$ cat config.mk
export PLATFORM = ihp-sg13g2
export DESIGN_NAME = seq_det_ctrl
export DESIGN_NICKNAME = d
export VERILOG_FILES = /design/src/rtl/seq_det_ctrl.sv
export SDC_FILE = /design/constraint.sdc
export NUM_CORES = 1
export LEC_CHECK = 0
export ABC_AREA = 1
export BUFFER_PORTS_ARGS = -buffer_cell sg13g2_buf_1
export CAP_MARGIN = 20
export CORE_MARGIN = 20
export CORE_UTILIZATION = 56
export DETAILED_ROUTE_END_ITERATION = 7
export MAX_ROUTING_LAYER = Metal4
export PLACE_DENSITY = 0.81
export SYNTH_ARGS = -nofsm -noshare
export SYNTH_HDL_FRONTEND = slang
export SYNTH_SLANG_ARGS = --single-unit
$ cat constraint.sdc
create_clock -name clk -period 1.3 [get_ports clk]
set_input_delay 0.26 -clock clk [delete_from_list [all_inputs] [get_ports clk]]
set_output_delay 0.26 -clock clk [all_outputs]
set_load 0.005 [all_outputs]
$ cat src/rtl/seq_det_ctrl.sv
// Serializes DATA_W-bit words MSB first and flags a configurable 2..8 bit pattern (Mealy match).
// Each word takes DATA_W+2 cycles. s_ready is high only in IDLE. abort cancels the word in flight.
module seq_det_ctrl #(
    parameter int DATA_W = 16,
    parameter int CW     = $clog2(DATA_W + 1)
) (
    input  logic              clk,
    input  logic              rstn,
    input  logic              cfg_load,
    input  logic [7:0]        cfg_pattern,
    input  logic [3:0]        cfg_len,
    input  logic              cfg_overlap,
    output logic              err_cfg,
    input  logic              s_valid,
    output logic              s_ready,
    input  logic [DATA_W-1:0] s_data,
    input  logic              abort,
    output logic              ser_bit,
    output logic              ser_valid,
    output logic              match,
    output logic              done,
    output logic [CW-1:0]     match_cnt
);

    localparam int BW = $clog2(DATA_W);

    typedef enum logic [1:0] {IDLE, SHIFT, DONE} state_t;

    state_t            state_q;
    logic [DATA_W-1:0] data_q;
    logic [BW-1:0]     bit_cnt_q;
    logic [6:0]        hist_q, hist_d;
    logic [2:0]        fill_q, fill_d;
    logic [CW-1:0]     cnt_q;
    logic [7:0]        pat_q;
    logic [3:0]        len_q;
    logic              ovl_q;
    logic              err_q;

    logic       xfer;
    logic       cfg_ok;
    logic       last_bit;
    logic       enough;
    logic [7:0] window;
    logic [7:0] mask;

    assign s_ready   = (state_q == IDLE);
    assign ser_valid = (state_q == SHIFT);
    assign ser_bit   = ser_valid & data_q[DATA_W-1];
    assign done      = (state_q == DONE);
    assign err_cfg   = err_q;
    assign match_cnt = cnt_q;

    assign xfer     = s_valid && s_ready;
    assign cfg_ok   = (cfg_len >= 4'd2) && (cfg_len <= 4'd8);
    assign last_bit = (bit_cnt_q == BW'(DATA_W - 1));

    // fill_q counts history bits gathered since word start or the last
    // non-overlapping match; the current bit makes up the rest of the window.
    assign window = {hist_q, ser_bit};
    assign mask   = 8'hFF >> (4'd8 - len_q);
    assign enough = ({1'b0, fill_q} + 4'd1) >= len_q;
    assign match  = ser_valid && enough && (((window ^ pat_q) & mask) == 8'h00);

    always_comb begin
        hist_d = window[6:0];
        fill_d = (fill_q == 3'd7) ? 3'd7 : fill_q + 3'd1;
        if (match && !ovl_q) begin
            hist_d = '0;
            fill_d = '0;
        end
    end

    always_ff @(posedge clk or negedge rstn) begin
        if (!rstn) begin
            state_q   <= IDLE;
            data_q    <= '0;
            bit_cnt_q <= '0;
            hist_q    <= '0;
            fill_q    <= '0;
            cnt_q     <= '0;
            pat_q     <= 8'h0A;
            len_q     <= 4'd4;
            ovl_q     <= 1'b1;
            err_q     <= 1'b0;
        end else begin
            err_q <= cfg_load && ((state_q != IDLE) || !cfg_ok);
            case (state_q)
                IDLE: begin
                    // A legal config written alongside a transfer governs that word.
                    if (cfg_load && cfg_ok) begin
                        pat_q <= cfg_pattern;
                        len_q <= cfg_len;
                        ovl_q <= cfg_overlap;
                    end
                    if (xfer) begin
                        data_q    <= s_data;
                        bit_cnt_q <= '0;
                        hist_q    <= '0;
                        fill_q    <= '0;
                        cnt_q     <= '0;
                        state_q   <= SHIFT;
                    end
                end
                SHIFT: begin
                    data_q    <= data_q << 1;
                    bit_cnt_q <= bit_cnt_q + BW'(1);
                    hist_q    <= hist_d;
                    fill_q    <= fill_d;
                    if (match) begin
                        cnt_q <= cnt_q + CW'(1);
                    end
                    if (abort) begin
                        state_q <= IDLE;
                    end else if (last_bit) begin
                        state_q <= DONE;
                    end
                end
                DONE: begin
                    state_q <= IDLE;
                end
                default: begin
                    state_q <= IDLE;
                end
            endcase
        end
    end

endmodule

; After elaboration in Yosys (flattened, before gate mapping)
; Index checks and enable logic that the tools add are counted.
[op_classes]
addsub = 5
n_shift = 1
bitwise_logic = 3
order_cmp = 3
eq_ne = 7
reduce_logical = 18
muxes = 18
[ops]
columns = cell, n
row1 = one-hot mux 16 bit (2 select lines), 1
row2 = two-way mux 16 bit, 1
row3 = two-way mux 7 bit, 2
row4 = one-hot mux 7 bit (2 select lines), 1
row5 = two-way mux 5 bit, 2
row6 = one-hot mux 5 bit (2 select lines), 1
row7 = two-way mux 3 bit, 3
row8 = bitwise AND 8 bit, 1
row9 = zero test 8 bit, 1
row10 = one-hot mux 4 bit (2 select lines), 1
row11 = "right shift 8 x 4 -> 8 bit, first input constant", 1
row12 = XOR 8 bit, 1
row13 = logical AND 1 bit, 7
row14 = two-way mux 2 bit, 3
row15 = one-hot mux 3 bit (2 select lines), 1
row16 = AND reduction 2 bit, 3
row17 = "adder 5 x 1 -> 5 bit, second input constant", 1
row18 = "adder 3 x 1 -> 4 bit, second input constant", 1
row19 = "adder 4 x 1 -> 4 bit, second input constant", 1
row20 = "equality test 4 bit, second input constant", 1
row21 = "greater-or-equal comparator 4 x 2 -> 1 bit, second input constant", 1
row22 = greater-or-equal comparator 4 bit, 1
row23 = "<= comparator 4 bit, second input constant", 1
row24 = two-way mux 4 bit, 1
row25 = other kinds (14), 17
[word_totals]
reg_bits = 51
input_bits = 34
word_cells = 65
output_inout_bits = 11

; Longest topological paths before layout
[depth]
depth_word = 9
depth_mapped = 11
mapped_depth_nobuf = 11

; Worst setup path after synthesis
; Ideal clock, no wire load.
[synth_path]
path_kind = register to register
startpoint = reg state_q[0]
endpoint = reg fill_q[2]
required_time_ns = 1.180
setup_ns = 0.120
synth_period_minus_slack_ns = 1.022
stages_incl_launch_ff = 10
slack_ns = 0.278
arrival_time_ns = 0.902
cell_sequence = dfrbpq_1 > nand3_1 > xnor2_1 > nor3_2 > nand2_1 > nand2_2 > nand3_1 > buf_4 > nand3_1 > nand2_1
[synth_via]
elab_chain_cells = 9
[synth_rtl]
columns = item, line_no
row1 = from (decl), 29  ; state_t state_q;
row2 = from (signal assigned), 76  ; state_q <= IDLE;
row3 = from (signal assigned), 102  ; state_q <= SHIFT;
row4 = from (signal assigned), 114  ; state_q <= IDLE;
row5 = equality test 2 x 1 -> 1 bit, "48, 88"
row6 = bitwise AND 1 bit, 49  ; assign ser_bit = ser_valid & data_q[DATA_W-1];
row7 = XOR 8 bit, 63  ; assign match = ser_valid && enough && (((window ^ pat_q) & mask) == 8'h00);
row8 = bitwise AND 8 bit, 63
row9 = zero test 8 bit, 63
row10 = logical AND 1 bit, 63
row11 = logical AND 1 bit, 68  ; if (match && !ovl_q) begin
row12 = two-way mux 3 bit, 68
row13 = one-hot mux 3 bit (2 select lines), 88  ; case (state_q)
row14 = to (signal assigned), 109  ; fill_q <= fill_d;
row15 = to (decl), 33  ; logic [2:0] fill_q, fill_d;
; Several ways; a longest one is shown, not always the timed one.
; A chain may end at the register's enable or synchronous reset.

; Worst setup path in the final report
[layout_path]
startpoint = reg fill_q[1]
endpoint = out match
[layout_via]
elab_chain_cells = 4
[layout_rtl]
columns = item, line_no
row1 = adder 3 x 1 -> 4 bit, 62  ; assign enough = ({1'b0, fill_q} + 4'd1) >= len_q;
row2 = greater-or-equal comparator 4 bit, 62
row3 = logical AND 1 bit (2 in series), 63
row4 = to (decl), 20  ; output logic match,
; Every way passes these cells.

==> results.cfg <==
[outcome]
outcome = finished with violations
violations = setup timing

[detailed_routing]
dr.pass1.iters = 4
wire_per_inst_um = 22.1
final_antenna_net_count = 0
vias_per_cell = 5.62
drt_iter0_markers = 129
drcViolationCount = 0
finalWirelength_um = 8820
route.vias.total = 2248

[synthesis]
yosysUniqueCellTypes = 25
yosysSeqAreaShare_pct = 52.9
ys_top_cells_by_area = dfrbpq_1 (53%), nand2_1 (8.5%), o21ai_1 (6.0%)
ys.flop_type = dfrbpq_1
yosys_warnings = 1
synthesis.area_mm2 = 0.00472
synth_top_cell_by_area = dfrbpq_1
yosys.area.top_type_share_pct = 52.9
avgSynthCellArea_um2 = 15.4
synth-seq-cells = 51
postSynthNetCount = 341
synthCells = 307

[setup_path]
cp-end-kind = output pin
path_class = reg -> out
cp-startpoint = fill_q[1]
arrival_ns = 1.08
cp_max_fo = 5
rr_startpoint = len_q[2]
cp-start-kind = register
worstPathRequired_ns = 1.04

[worst_hold_path]
min_from = cfg_overlap
hold_path_class = in -> reg

[cells_and_area]
layout_common_cells = buf_1 (74), nand2_1 (52), dfrbpq_1 (44)
drive_above_1_share_pct = 13.8
final_util_pct = 70.2
nets = 431
syn2layout_area_growth_pct = 18.0
final_common_cell = buf_1
antenna_cells = 0
final_cell_count_no_fill = 400

[pwr]
p_total_uw = 5980
p_leak_uw = 0.175
power_density_mw_per_mm2 = 1070
peakVddDrop_uv = 5870

[place]
dp.cells = 373
io_buffer_count = 44
gp_congestion = 0.621
hpwl_um = 6870

[sta]
setup_viol = 1
setup_slack_ns = -0.0355
drv_fanout = 0
worstMarginPinSlew_ns = 0.223
rsz0062_at_grt = yes
max_slew_margin_pct = 91.1
fin_worst_skew_ns = 0.00314
setup_tns_ns = -0.0355
post-route-min-period_ns = 1.34
fmax_ghz = 0.749
drv_slew = 0
hold_violations = 0
finalCritPeriodShare_pct = 103

[floorplanning]
ios = 45
die_w_um = 132
die_y_um = 132
core_area_mm2 = 0.00793
n_tap_cell = 0
fp-row-count = 23
initial_utilization_pct = 59.5
die-area_mm2 = 0.0174

[clocking]
clk_latency_ns = 0.23
max-clock-path-buffers = 2
root_buffer = buf_4
clkTransAtPathRegs_ns = 0.05
cts_tree = built
hold_buffers = 0
htree_levels = 3
clock-sinks = 51
cts_buffers = 9

[global_routing]
grt_pass1_vias = 2258
grt_max_degree = 9
grt_pass1_wl_um = 13700
overflow = 0
antenna_found_initial = 0
track_usage_pct = 9.78

[job]
drv_cap = 0
## area by class of cell
| type | instances | area [µm²] |
|---|---|---|
| multi-input combinational | 214 | 1950 |
| clock buffer | 9 | 131 |
| fill | 394 | 2360 |
| sequential | 51 | 2510 |
| timing repair buffer | 90 | 753 |
| clock inverter | 5 | 27.2 |
| inverter | 31 | 192 |
## per-stage QoR
| stage | hold slack [ns] | cell area, µm² | setup WS (ns) |
|---|---|---|---|
| 2_1_floorplan | 0.261 | 4720 | 0.278 |
| 3_3_place_gp | 0.272 | 5210 | 0.110 |
| 3_5_place_dp | 0.286 | 5210 | 0.0700 |
| 4_1_cts | 0.156 | 5500 | -0.0411 |
| 5_1_grt | 0.152 | 5570 | -0.103 |
| 6_report | 0.170 | 5570 | -0.0355 |
## final timing paths
check | slack (ns) | end | cells after the start
max | -0.04 | match | 9
min | 0.17 | ovl_q | 2
max reg2reg | 0.09 | match_cnt[2] | 11
min reg2reg | 0.30 | bit_cnt_q[2] | 2
max in group asynchronous | 0.60 | data_q[2] | 3
min in group asynchronous | 0.37 | match_cnt[4] | 1
## critical path: stages (launching register included)
cell and delay, ns:
dfrbpq_2 0.21, nand3_1 0.06, buf_1 0.09, nand2_1 0.08, a21oi_2 0.08, nand2_2 0.06
a21oi_2 0.08, nand2_2 0.08, inv_2 0.03, buf_2 0.07
## where the power goes
| part | total [µW] | internal (µW) | switching [µW] |
|---|---|---|---|
| registers | 3370 | 3060 | 313 |
| logic | 2000 | 921 | 1080 |
| clock network | 607 | 267 | 340 |
## timing repair
item / CTS / global route
endpoints found under the setup margin: 2 / 15
endpoints found under the hold margin: 0 / 0
pin swaps: 4 / 3
setup buffers: 12 / 6
gates resized for setup: 17 / 10
## cell usage after synthesis, types with 5 or more instances
library cell and instances:
nor2_1 33, nand2b_1 16, nand2_2 5, nand2_1 55
mux2_1 5, dfrbpq_1 51, inv_1 26, buf_1 5
o21ai_1 31, nand3_1 19, xnor2_1 6, a21oi_1 24
## sequential cells by signal, summed over array words and instances (netlist names)
register and cells:
match_cnt 5, len_q 4, err_cfg 1, hist_q 7, pat_q 8, bit_cnt_q 4
fill_q 3, ovl_q 1, data_q 16, state_q 2
## cells by family (layout without fill, tap and decap cells)
kind of cell,Yosys count,in the layout,synth area share [%]
AO/OA/AOI/OAI,60,60,12.1
XOR/XNOR,10,10,3.08
flip-flops,51,51,52.9
AND/OR/NAND/NOR,139,139,24.0
buffers and inverters,42,135,6.00
multiplexers,5,5,1.92
## metal layers
layer   track usage [%]  vias to the layer above  routed length [µm]
Metal1                -                     1216                   -
Metal2             18.4                      972                4940
Metal3             10.6                       60                3630
Metal4           0.0540                        0                 252
Metal5                -                        -                   0
Note: power is estimated with default switching activity, not from simulation.
